## src/rtl/move_controller.sv

```systemverilog
// Tic-tac-toe move controller: cursor navigation, move commit strobe, turn tracking.
// Optional per-turn forfeit timer enabled by defining MOVE_TIMEOUT_EN.
module move_controller #(
   parameter int unsigned TIMEOUT_CYCLES = 1000
) (
   input  logic        clk,
   input  logic        rst,
   input  logic        start,
   input  logic        btn_up,
   input  logic        btn_down,
   input  logic        btn_left,
   input  logic        btn_right,
   input  logic        btn_confirm,
   input  logic [17:0] grid_in,
   input  logic        game_over,
   output logic [1:0]  mark,
   output logic [3:0]  position,
   output logic        whosTurn,
   output logic        game_state,
   output logic [3:0]  cursor,
   output logic        reject,
   output logic        timeout,
   output logic [7:0]  move_count
);

   typedef enum logic [2:0] {S_IDLE, S_SELECT, S_COMMIT, S_SETTLE, S_OVER} state_t;

   state_t      state_q, state_d;
   logic        arm_q;
   logic        start_q, up_q, down_q, left_q, right_q, conf_q;
   logic [1:0]  mark_q, mark_d;
   logic [3:0]  pos_q, pos_d;
   logic        whos_q, whos_d;
   logic        gs_q, gs_d;
   logic [3:0]  cursor_q, cursor_d;
   logic        reject_q, reject_d;
   logic        timeout_q, timeout_d;
   logic [7:0]  count_q, count_d;
`ifdef MOVE_TIMEOUT_EN
   logic [31:0] timer_q, timer_d;
`else
   localparam int unsigned unused_timeout_cycles = TIMEOUT_CYCLES;
`endif

   // Edges are masked on the first clock after reset so held levels do not fire.
   logic start_e, up_e, down_e, left_e, right_e, conf_e;
   assign start_e = arm_q & start       & ~start_q;
   assign up_e    = arm_q & btn_up      & ~up_q;
   assign down_e  = arm_q & btn_down    & ~down_q;
   assign left_e  = arm_q & btn_left    & ~left_q;
   assign right_e = arm_q & btn_right   & ~right_q;
   assign conf_e  = arm_q & btn_confirm & ~conf_q;

   function automatic logic [1:0] cell_at(input logic [17:0] g, input logic [3:0] idx);
      logic [17:0] sh;
      sh = g >> {idx, 1'b0};
      return sh[1:0];
   endfunction

   function automatic logic [3:0] move_up(input logic [3:0] c);
      return (c >= 4'd3) ? c - 4'd3 : c + 4'd6;
   endfunction

   function automatic logic [3:0] move_down(input logic [3:0] c);
      return (c <= 4'd5) ? c + 4'd3 : c - 4'd6;
   endfunction

   function automatic logic [3:0] move_left(input logic [3:0] c);
      return (c == 4'd0 || c == 4'd3 || c == 4'd6) ? c + 4'd2 : c - 4'd1;
   endfunction

   function automatic logic [3:0] move_right(input logic [3:0] c);
      return (c == 4'd2 || c == 4'd5 || c == 4'd8) ? c - 4'd2 : c + 4'd1;
   endfunction

   always_comb begin
      state_d   = state_q;
      mark_d    = 2'b00;
      pos_d     = pos_q;
      whos_d    = whos_q;
      cursor_d  = cursor_q;
      reject_d  = 1'b0;
      timeout_d = 1'b0;
      count_d   = count_q;
`ifdef MOVE_TIMEOUT_EN
      timer_d   = timer_q;
`endif
      case (state_q)
         S_IDLE, S_OVER: begin
            if (start_e) begin
               state_d  = S_SELECT;
               whos_d   = 1'b1;
               cursor_d = 4'd4;
               count_d  = 8'd0;
`ifdef MOVE_TIMEOUT_EN
               timer_d  = 32'd0;
`endif
            end
         end
         S_SELECT: begin
`ifdef MOVE_TIMEOUT_EN
            timer_d = timer_q + 32'd1;
`endif
            if (game_over) begin
               state_d = S_OVER;
            end else if (conf_e) begin
               if (cell_at(grid_in, cursor_q) == 2'b00) begin
                  state_d = S_COMMIT;
                  pos_d   = cursor_q;
                  mark_d  = whos_q ? 2'b10 : 2'b01;
`ifdef MOVE_TIMEOUT_EN
                  timer_d = 32'd0;
`endif
               end else begin
                  reject_d = 1'b1;
               end
            end else begin
               if (up_e)         cursor_d = move_up(cursor_q);
               else if (down_e)  cursor_d = move_down(cursor_q);
               else if (left_e)  cursor_d = move_left(cursor_q);
               else if (right_e) cursor_d = move_right(cursor_q);
`ifdef MOVE_TIMEOUT_EN
               if (timer_q >= 32'(TIMEOUT_CYCLES - 1)) begin
                  timeout_d = 1'b1;
                  whos_d    = ~whos_q;
                  timer_d   = 32'd0;
               end
`endif
            end
         end
         S_COMMIT: state_d = S_SETTLE;
         S_SETTLE: begin
            state_d = S_SELECT;
            whos_d  = ~whos_q;
            count_d = (count_q == 8'hFF) ? count_q : count_q + 8'd1;
`ifdef MOVE_TIMEOUT_EN
            timer_d = 32'd0;
`endif
         end
         default: state_d = S_IDLE;
      endcase
      gs_d = (state_d == S_SELECT) || (state_d == S_COMMIT) || (state_d == S_SETTLE);
   end

   always_ff @(posedge clk or negedge rst) begin
      if (!rst) begin
         state_q   <= S_IDLE;
         arm_q     <= 1'b0;
         start_q   <= 1'b0;
         up_q      <= 1'b0;
         down_q    <= 1'b0;
         left_q    <= 1'b0;
         right_q   <= 1'b0;
         conf_q    <= 1'b0;
         mark_q    <= 2'b00;
         pos_q     <= 4'd0;
         whos_q    <= 1'b1;
         gs_q      <= 1'b0;
         cursor_q  <= 4'd4;
         reject_q  <= 1'b0;
         timeout_q <= 1'b0;
         count_q   <= 8'd0;
`ifdef MOVE_TIMEOUT_EN
         timer_q   <= 32'd0;
`endif
      end else begin
         state_q   <= state_d;
         arm_q     <= 1'b1;
         start_q   <= start;
         up_q      <= btn_up;
         down_q    <= btn_down;
         left_q    <= btn_left;
         right_q   <= btn_right;
         conf_q    <= btn_confirm;
         mark_q    <= mark_d;
         pos_q     <= pos_d;
         whos_q    <= whos_d;
         gs_q      <= gs_d;
         cursor_q  <= cursor_d;
         reject_q  <= reject_d;
         timeout_q <= timeout_d;
         count_q   <= count_d;
`ifdef MOVE_TIMEOUT_EN
         timer_q   <= timer_d;
`endif
      end
   end

   assign mark       = mark_q;
   assign position   = pos_q;
   assign whosTurn   = whos_q;
   assign game_state = gs_q;
   assign cursor     = cursor_q;
   assign reject     = reject_q;
   assign timeout    = timeout_q;
   assign move_count = count_q;

endmodule

```

## config.mk

```make
export PLATFORM = asap7
export DESIGN_NAME = move_controller
export DESIGN_NICKNAME = d
export VERILOG_FILES = /design/src/rtl/move_controller.sv
export SDC_FILE = /design/constraint.sdc
export NUM_CORES = 1
export LEC_CHECK = 0
export BUFFER_PORTS_ARGS = -buffer_cell BUFx2_ASAP7_75t_R
export CAP_MARGIN = 20
export CELL_PAD_IN_SITES_DETAIL_PLACEMENT = 1
export CELL_PAD_IN_SITES_GLOBAL_PLACEMENT = 1
export CORE_ASPECT_RATIO = 2
export CORE_MARGIN = 1.2
export CORE_UTILIZATION = 47
export CORNER = TC
export DETAILED_ROUTE_END_ITERATION = 12
export PLACE_DENSITY_LB_ADDON = 0.1
export SYNTH_ARGS = -nofsm -noshare
export SYNTH_HDL_FRONTEND = slang
export SYNTH_SLANG_ARGS = --single-unit
```

## constraint.sdc

```tcl
# times in ps, capacitances in fF
create_clock -name clk -period 815 [get_ports clk]
set_input_delay 163 -clock clk [delete_from_list [all_inputs] [get_ports clk]]
set_output_delay 163 -clock clk [all_outputs]
set_load 2 [all_outputs]
```

==> reports/metrics.cfg, run 1 <==
[outcome]
status = complete, no violations

[floorplanning]
dieHeight_um = 14.0
core.rowCount = 42
dieWidth_um = 8.19
floorplan.initialDensity = 0.485
ios = 49
die_area_um2 = 114
core_area_um2 = 64.9

[setup_path]
path_max_fanout = 20
cp_top_family = flip-flops
worstSetupPathType = flop to primary output
critical_path.slowest_cell = DFFASRHQNx1
reg2reg_setup_slack_ps = 408
cp.arrival_ps = 313
critPathRequiredTime_ps = 652
reg2regPathDepth = 6
startpoint_type = flop
path_cells = INVx1 -> BUFx2
cp-startpoint = cursor[2]$_DFFE_PN1P_
reg2reg_from = cursor[0]$_DFFE_PN0P_
path_buf_inv = 2
end_kind = primary output
critPathMaxStageDelay_ps = 127
r2r-end = position[1]$_DFFE_PN0P_

[synthesis]
synth-main-ff-cell = DFFASRHQNx1
synth-async-reset-ratio = 1.00
ys_seq_area_frac = 0.373
ys_types = 39
synthesis.instances = 241
yosysWarnings = 1
synth_seq_cells = 31
synth.avg_cell_area_um2 = 0.131
netlist_area_um2 = 31.5

[timing]
rsz0062_at_grt = false
setup-tns-final_ps = 0
slew_headroom = 0.362
finalHoldViolCount = 0
finalSetupViolCount = 0
worstMarginPinSlew_ps = 204
max_clock_freq_mhz = 2100
slew_viol_final = 0
fin_crit_sh = 0.584
clock-skew-final_ps = 3.27
period_needed_ps = 476

[clock_network]
cts_made_buffers = 5
clock_sinks = 31
cts_setup_buffers = 0
cts_root_buf = BUFx4
cts_hold_buffers = 0
path_clk_slew_ps = 20
ctsResizeCount = 0
clkLatencyLatePin_ps = 55
h-tree-depth = 2
cts_tree = built
cts_buffer_depth = 2

[detailed_routing]
via_per_inst = 6.25
drtIter0Drc = 46
wl_per_cell_um = 1.92
wirelength_um = 768
post-route-drc-count = 0
dr_total_vias = 2495
postRouteAntennaNets = 0
drtPass1Iterations = 3

[run]
max-cap-violations = 0

[placed_design]
io_buffers = 47
placedCellCount = 391
hpwlAfterDp_um = 616
place_congestion = 0.474

[pwr]
power.leakage_nw = 29.1
powerDensity_mw_per_mm2 = 4370
vdd_drop_max_mv = 2.90

[grt]
grt_overflow_total = 0
grt_first_pass_wirelength_um = 1240
grt_start_max_net_pins = 32
grt_util_all_layers = 0.0852
grt_pass1_vias = 2585

[layout]
layout_commonest_cell = BUFx2
syn2layout_area_growth_pct = 22.8
post_route_cells_drive_above_1_share = 0.356
diodes = 0
final_cell_count_no_fill = 399
fill_cells = 521
final_cell_mix = BUFx2 (47), TIEHIx1 (32), DFFASRHQNx1 (31)
final_net_count = 341

[hold_path]
hold_path.class = flop to flop
hold_start = move_count[7]$_DFFE_PN0P_
holdPathStages = 1
hold_path_end = move_count[7]$_DFFE_PN0P_

worst max path at each step:
stage	end	slack, ps	depth (start not counted)
floorplan	cursor[0]$_DFFE_PN0P_	434	7
global placement	cursor[0]$_DFFE_PN0P_	395	7
detailed placement	cursor[0]$_DFFE_PN0P_	391	7
CTS	cursor[2]	341	2
global route	cursor[2]	326	2
finish	cursor[2]	339	2
registers in the layout, indices dropped and copies added, names as in the netlist:
name,count
game_state,1
right_q,1
up_q,1
position,4
start_q,1
arm_q,1
down_q,1
whosTurn,1
state_q,3
left_q,1
conf_q,1
mark,2
reject,1
cursor,4
move_count,8
where the power goes:
group	switching, mW	total, mW	internal (mW)
registers	0.0124	0.0543	0.0419
logic	0.0399	0.0776	0.0377
clock network	0.0164	0.0371	0.0208
Yosys cell counts, drive strengths merged (3+ instances only):
| cell type | instances | area (µm²) |
|---|---|---|
| AO21 | 15 | 1.31 |
| BUF | 13 | 1.11 |
| OR4 | 10 | 1.02 |
| NOR2 | 6 | 0.525 |
| INV | 32 | 1.49 |
| DFFASRHQN | 31 | 11.8 |
| OAI21 | 7 | 0.816 |
| NAND2 | 15 | 1.31 |
| OR2 | 3 | 0.262 |
| OA211 | 4 | 0.467 |
| OAI22 | 5 | 0.729 |
| AND4 | 4 | 0.408 |
| AOI21 | 3 | 0.350 |
| OA21 | 20 | 2.04 |
| AND3 | 14 | 1.22 |
| AO221 | 4 | 0.583 |
| AND2 | 14 | 1.28 |
| OR3 | 22 | 1.94 |
per-layer routing:
layer  wire, µm  vias up  global-route usage
M7            0        -                   0
M6            0        0                   0
M5           42        0              0.0400
M4           40       31              0.0166
M3          456      121               0.209
M2          228     1377               0.143
M1            -      966                   -
cells by family after synthesis:
kind of cell              Yosys count  share of synthesized area
xor gates and xnor gates            1                    0.00509
other                               2                    0.00278
and+or+nand+nor                    93                      0.280
AOI/OAI and AO/OA                  69                      0.256
buffers and inverters              45                     0.0824
DFF                                31                      0.373
cell type report:
cell class              instances  area, µm²  area share
flip-flops and latches         31       11.8       0.304
tie cells                      33       1.44      0.0373
clock buffers                   7      0.889      0.0230
multi-input cells             163       17.0       0.441
clock inverters                 1     0.0729     0.00189
inverters                      32       1.49      0.0385
well taps                      84       2.45      0.0634
repair buffers                 48       3.51      0.0909
per-stage QoR:
step                       util  setup WS (ps)  hold slack (ps)  instance area, µm²  power [mW]
after floorplan               -            434             57.0                32.8       0.120
after global placement    0.581            395             58.8                37.7       0.131
after detailed placement  0.581            391             59.8                37.7       0.132
after CTS                 0.595            341             59.4                38.7       0.169
after global routing      0.595            326             62.3                38.7       0.175
final                     0.595            339             60.0                38.7       0.169
Power figures use the tool's default switching activity.
==> run 2, diff against run 1 <==
--- a/config.mk
+++ b/config.mk
@@ -11,7 +11,7 @@
 export CELL_PAD_IN_SITES_GLOBAL_PLACEMENT = 1
 export CORE_ASPECT_RATIO = 2
 export CORE_MARGIN = 1.2
-export CORE_UTILIZATION = 47
+export CORE_UTILIZATION = 40
 export CORNER = TC
 export DETAILED_ROUTE_END_ITERATION = 12
 export PLACE_DENSITY_LB_ADDON = 0.1
==> constraint.sdc (replaced) <==
# times in ps, capacitances in fF
create_clock -name clk -period 420 [get_ports clk]
set_input_delay 84 -clock clk [delete_from_list [all_inputs] [get_ports clk]]
set_output_delay 84 -clock clk [all_outputs]
set_load 2 [all_outputs]
==> reports/metrics.cfg, run 2 (synthesized netlist as in run 1, its figures left out) <==
[outcome]
status = complete, no violations

[detailed_routing]
drtPass1Iterations = 2
dr_wl_m4_um = 41
wirelength_um = 773
m2_length_um = 243
m3_length_um = 463
drtIter0Drc = 39
dr_total_vias = 2532
postRouteAntennaNets = 0
wl_per_cell_um = 1.89
via_per_inst = 6.18
post-route-drc-count = 0

[grt]
grt_use_m2 = 0.127
m4_usage = 0.0191
grt_util_all_layers = 0.0750
busiest_layer = M3
grt_overflow_total = 0
m3_usage = 0.186
grt_first_pass_wirelength_um = 1250
grt_start_max_net_pins = 32
grt_pass1_vias = 2578

[layout]
layout_commonest_cell = BUFx2
final_net_count = 346
diodes = 0
fill_cells = 571
final_cell_mix = BUFx2 (47), TIEHIx1 (32), DFFASRHQNx1 (31)
syn2layout_area_growth_pct = 24.7
final_area_um2 = 39.3
post_route_cells_drive_above_1_share = 0.366
largest_reg_flops = 8

[timing]
period_needed_ps = 344
whs_ps = 30.3
clock-skew-final_ps = 3.89
setup-tns-final_ps = 0
worstMarginPinSlew_ps = 152
slew_headroom = 0.525
finalHoldViolCount = 0
rsz0062_at_grt = false
fin_crit_sh = 0.819
finalSetupViolCount = 0
slew_viol_final = 0
max_clock_freq_mhz = 2910

[setup_path]
path_buf_inv = 1
reg2reg_setup_slack_ps = 76
end_kind = flop
path_cells = INVx2 -> OR4x1 -> AND4x1 -> OR3x2 -> NOR2x1 -> OA21x2
startpoint_type = flop
critical_path.slowest_cell = DFFASRHQNx1
cp.arrival_ps = 381
r2r-end = position[0]$_DFFE_PN0P_
reg2reg_from = cursor[0]$_DFFE_PN0P_
reg2regPathDepth = 6
critPathRequiredTime_ps = 457
worstSetupPathType = flop to flop
path_max_fanout = 13
cp_top_family = simple AND/OR/NAND/NOR gates
critPathMaxStageDelay_ps = 100

[clock_network]
cts_made_buffers = 5
cts_root_buf = BUFx4
cts_tree = built
cts_hold_buffers = 0
h-tree-depth = 2
path_clk_slew_ps = 21
ctsResizeCount = 0
cts_buffer_depth = 2
clock_sinks = 31
clkLatencyLatePin_ps = 55
cts_setup_buffers = 0

[placed_design]
place_congestion = 0.510
io_buffers = 47
hpwlAfterDp_um = 627
placed_area_um2 = 38.3

[floorplanning]
dieWidth_um = 8.67
core.rowCount = 45
dieHeight_um = 14.9
die_area_um2 = 130
ios = 49
floorplan.initialDensity = 0.417
core_area_um2 = 75.5

[hold_path]
holdPathStages = 1
hold_path_end = conf_q$_DFF_PN0_
hold_path.class = primary input to flop
hold_start = btn_confirm

[pwr]
vdd_drop_max_mv = 2.12
power.leakage_nw = 30.0
powerDensity_mw_per_mm2 = 8440

[run]
max-cap-violations = 0

run 2: cell count changes in the layout (fill, tap and decap cells not counted):
| cell | delta |
|---|---|
| BUFx3 | +5 |
run 2: worst max path at each step:
stage / depth (start not counted) / end / slack [ps] / startpoint
3_3_place_gp: 7 / cursor[0]$_DFFE_PN0P_ / 77 / btn_up
4_1_cts: 6 / position[0]$_DFFE_PN0P_ / 77 / cursor[0]$_DFFE_PN0P_
6_report: 6 / position[0]$_DFFE_PN0P_ / 76 / cursor[0]$_DFFE_PN0P_
5_1_grt: 6 / position[0]$_DFFE_PN0P_ / 69 / cursor[0]$_DFFE_PN0P_
3_5_place_dp: 7 / cursor[0]$_DFFE_PN0P_ / 72 / btn_up
2_1_floorplan: 7 / cursor[0]$_DFFE_PN0P_ / 118 / btn_up
run 2: metal layers:
metal	share of wire	vias to the layer above
M7	0	-
M6	0	0
M5	0.031	0
M4	0.053	27
M3	0.60	118
M2	0.31	1411
M1	-	976
run 2: layout make-up:
| class | count | area [µm²] | share of cell area |
|---|---|---|---|
| multi-input combinational | 163 | 17.0 | 0.434 |
| sequential | 31 | 11.8 | 0.299 |
| timing repair buffer | 53 | 3.95 | 0.101 |
| tap | 90 | 2.62 | 0.0668 |
| inverter | 32 | 1.49 | 0.0379 |
| tie | 33 | 1.44 | 0.0368 |
| clock buffer | 7 | 0.889 | 0.0227 |
| clock inverter | 1 | 0.0729 | 0.00186 |
run 2: power by group:
part	leakage [nW]	internal, mW	switching (mW)	total [mW]
Clock	1.22	0.0403	0.0311	0.0713
Sequential	4.85	0.0813	0.0134	0.0947
Combinational	23.9	0.0755	0.0898	0.165
Total	30.0	0.197	0.134	0.331
run 2: per-stage QoR:
step | cells | utilization | power, mW | setup WS (ps)
final | 410 | 0.520 | 0.331 | 76.1
after global routing | 410 | 0.520 | 0.344 | 68.9
after CTS | 410 | 0.520 | 0.333 | 77.4
after detailed placement | 402 | 0.508 | 0.262 | 72.3
after global placement | 402 | 0.508 | 0.260 | 77.5
after floorplan | 272 | - | 0.232 | 118
==> run 3, diff against run 2 <==
--- a/config.mk
+++ b/config.mk
@@ -11,7 +11,7 @@
 export CELL_PAD_IN_SITES_GLOBAL_PLACEMENT = 1
 export CORE_ASPECT_RATIO = 2
 export CORE_MARGIN = 1.2
-export CORE_UTILIZATION = 40
+export CORE_UTILIZATION = 44
 export CORNER = TC
 export DETAILED_ROUTE_END_ITERATION = 12
 export PLACE_DENSITY_LB_ADDON = 0.1
==> constraint.sdc (replaced) <==
# times in ps, capacitances in fF
create_clock -name clk -period 341 [get_ports clk]
set_input_delay 68.2 -clock clk [delete_from_list [all_inputs] [get_ports clk]]
set_output_delay 68.2 -clock clk [all_outputs]
set_load 2 [all_outputs]
==> reports/metrics.cfg, run 3 (synthesized netlist as in run 1, its figures left out) <==
[outcome]
status = complete, no violations

[hold_path]
hold_path_end = conf_q$_DFF_PN0_
hold_path.class = primary input to flop
holdPathStages = 1
hold_start = btn_confirm

[layout]
diodes = 0
final_net_count = 357
largest_reg_flops = 8
post_route_cells_drive_above_1_share = 0.387
syn2layout_area_growth_pct = 27.4
final_cell_mix = BUFx2 (47), TIEHIx1 (32), DFFASRHQNx1 (31)
layout_commonest_cell = BUFx2

[setup_path]
reg2reg_setup_slack_ps = 20
startpoint_type = flop
critPathRequiredTime_ps = 380
cp.arrival_ps = 360
path_buf_inv = 1
critical_path.slowest_cell = DFFASRHQNx1
reg2regPathDepth = 6
r2r-end = position[3]$_DFFE_PN0P_
path_max_fanout = 16
worstSetupPathType = flop to flop
end_kind = flop
reg2reg_from = cursor[0]$_DFFE_PN0P_
path_cells = BUFx3 -> AND4x1 -> OA21x2 -> OR3x2 -> NOR2x1 -> OA21x2
cp_top_family = simple AND/OR/NAND/NOR gates
critPathMaxStageDelay_ps = 93
worst_path_most_repeated_cell = OA21x2

[timing]
finalSetupViolCount = 0
fin_ws_ps = 19.8
fin_crit_sh = 0.942
setup-tns-final_ps = 0
period_needed_ps = 321
slew_viol_final = 0
worstMarginPinSlew_ps = 150
clock-skew-final_ps = 3.16
max_clock_freq_mhz = 3110
finalHoldViolCount = 0
slew_headroom = 0.531
rsz0062_at_grt = false

[placed_design]
hpwlAfterDp_um = 670
place_congestion = 0.520
place_ws_ps = 18.1
io_buffers = 47

[grt]
grt_util_all_layers = 0.0869
grt_overflow_total = 0
grt_start_max_net_pins = 32
grt_pass1_vias = 2744
grt_first_pass_wirelength_um = 1310

[floorplanning]
die_area_um2 = 120
dieWidth_um = 8.38
core_area_um2 = 68.3
core.rowCount = 43
floorplan.initialDensity = 0.461
ios = 49
dieHeight_um = 14.4

[pwr]
vdd_drop_max_mv = 6.81
powerDensity_mw_per_mm2 = 10600
power.leakage_nw = 31.7

[clock_network]
cts_setup_buffers = 0
cts_buffer_depth = 2
path_clk_slew_ps = 21
ctsResizeCount = 0
cts_made_buffers = 5
h-tree-depth = 2
cts_tree = built
cts_hold_buffers = 0
clock_sinks = 31
clkLatencyLatePin_ps = 56
cts_root_buf = BUFx4

[detailed_routing]
wl_per_cell_um = 1.96
drtIter0Drc = 42
dr_total_vias = 2649
wirelength_um = 819
m3_length_um = 488
via_per_inst = 6.35
dr_wl_m4_um = 60
drtPass1Iterations = 2
post-route-drc-count = 0
postRouteAntennaNets = 0
m2_length_um = 231

[run]
max-cap-violations = 0

[run 3: layout make-up]
class	count	area [µm²]
Tap cell	86	2.51
Clock inverter	1	0.0729
Inverter	32	1.49
Tie cell	33	1.44
Sequential cell	31	11.8
Multi-Input combinational cell	163	17.0
Fill cell	545	28.2
Clock buffer	7	0.889
Timing Repair Buffer	64	4.91
[run 3: worst max-delay path by stage]
stage	endpoint	from	depth (start not counted)	slack, ps
3_5_place_dp	cursor[0]$_DFFE_PN0P_	cursor[0]$_DFFE_PN0P_	7	18
6_report	position[3]$_DFFE_PN0P_	cursor[0]$_DFFE_PN0P_	6	20
2_1_floorplan	cursor[0]$_DFFE_PN0P_	arm_q$_DFF_PN0_	6	44
5_1_grt	position[3]$_DFFE_PN0P_	cursor[0]$_DFFE_PN0P_	6	11
4_1_cts	position[0]$_DFFE_PN0P_	cursor[0]$_DFFE_PN0P_	6	20
3_3_place_gp	cursor[0]$_DFFE_PN0P_	cursor[0]$_DFFE_PN0P_	7	23
[run 3: power breakdown]
| part | switching (mW) | total (mW) | internal, mW |
|---|---|---|---|
| Sequential | 0.0184 | 0.119 | 0.100 |
| Clock | 0.0396 | 0.0892 | 0.0496 |
| Combinational | 0.112 | 0.215 | 0.103 |
| Total | 0.170 | 0.423 | 0.253 |
[run 3: metal layers]
metal | global-route usage | part of all wire
M2 | 0.137 | 0.28
M7 | 0 | 0
M6 | 0 | 0
M3 | 0.214 | 0.60
M4 | 0.0252 | 0.073
M5 | 0.0376 | 0.048
[run 3: per-stage QoR]
step	instance area, µm²	std cells	power (mW)	utilization	hold slack, ps
floorplan	32.8	272	0.286	-	41.5
global placement	39.1	409	0.333	0.573	58.6
detailed placement	39.1	409	0.336	0.573	59.5
CTS	40.1	417	0.425	0.587	12.0
global route	40.1	417	0.439	0.587	11.1
finish	40.1	417	0.423	0.587	13.4
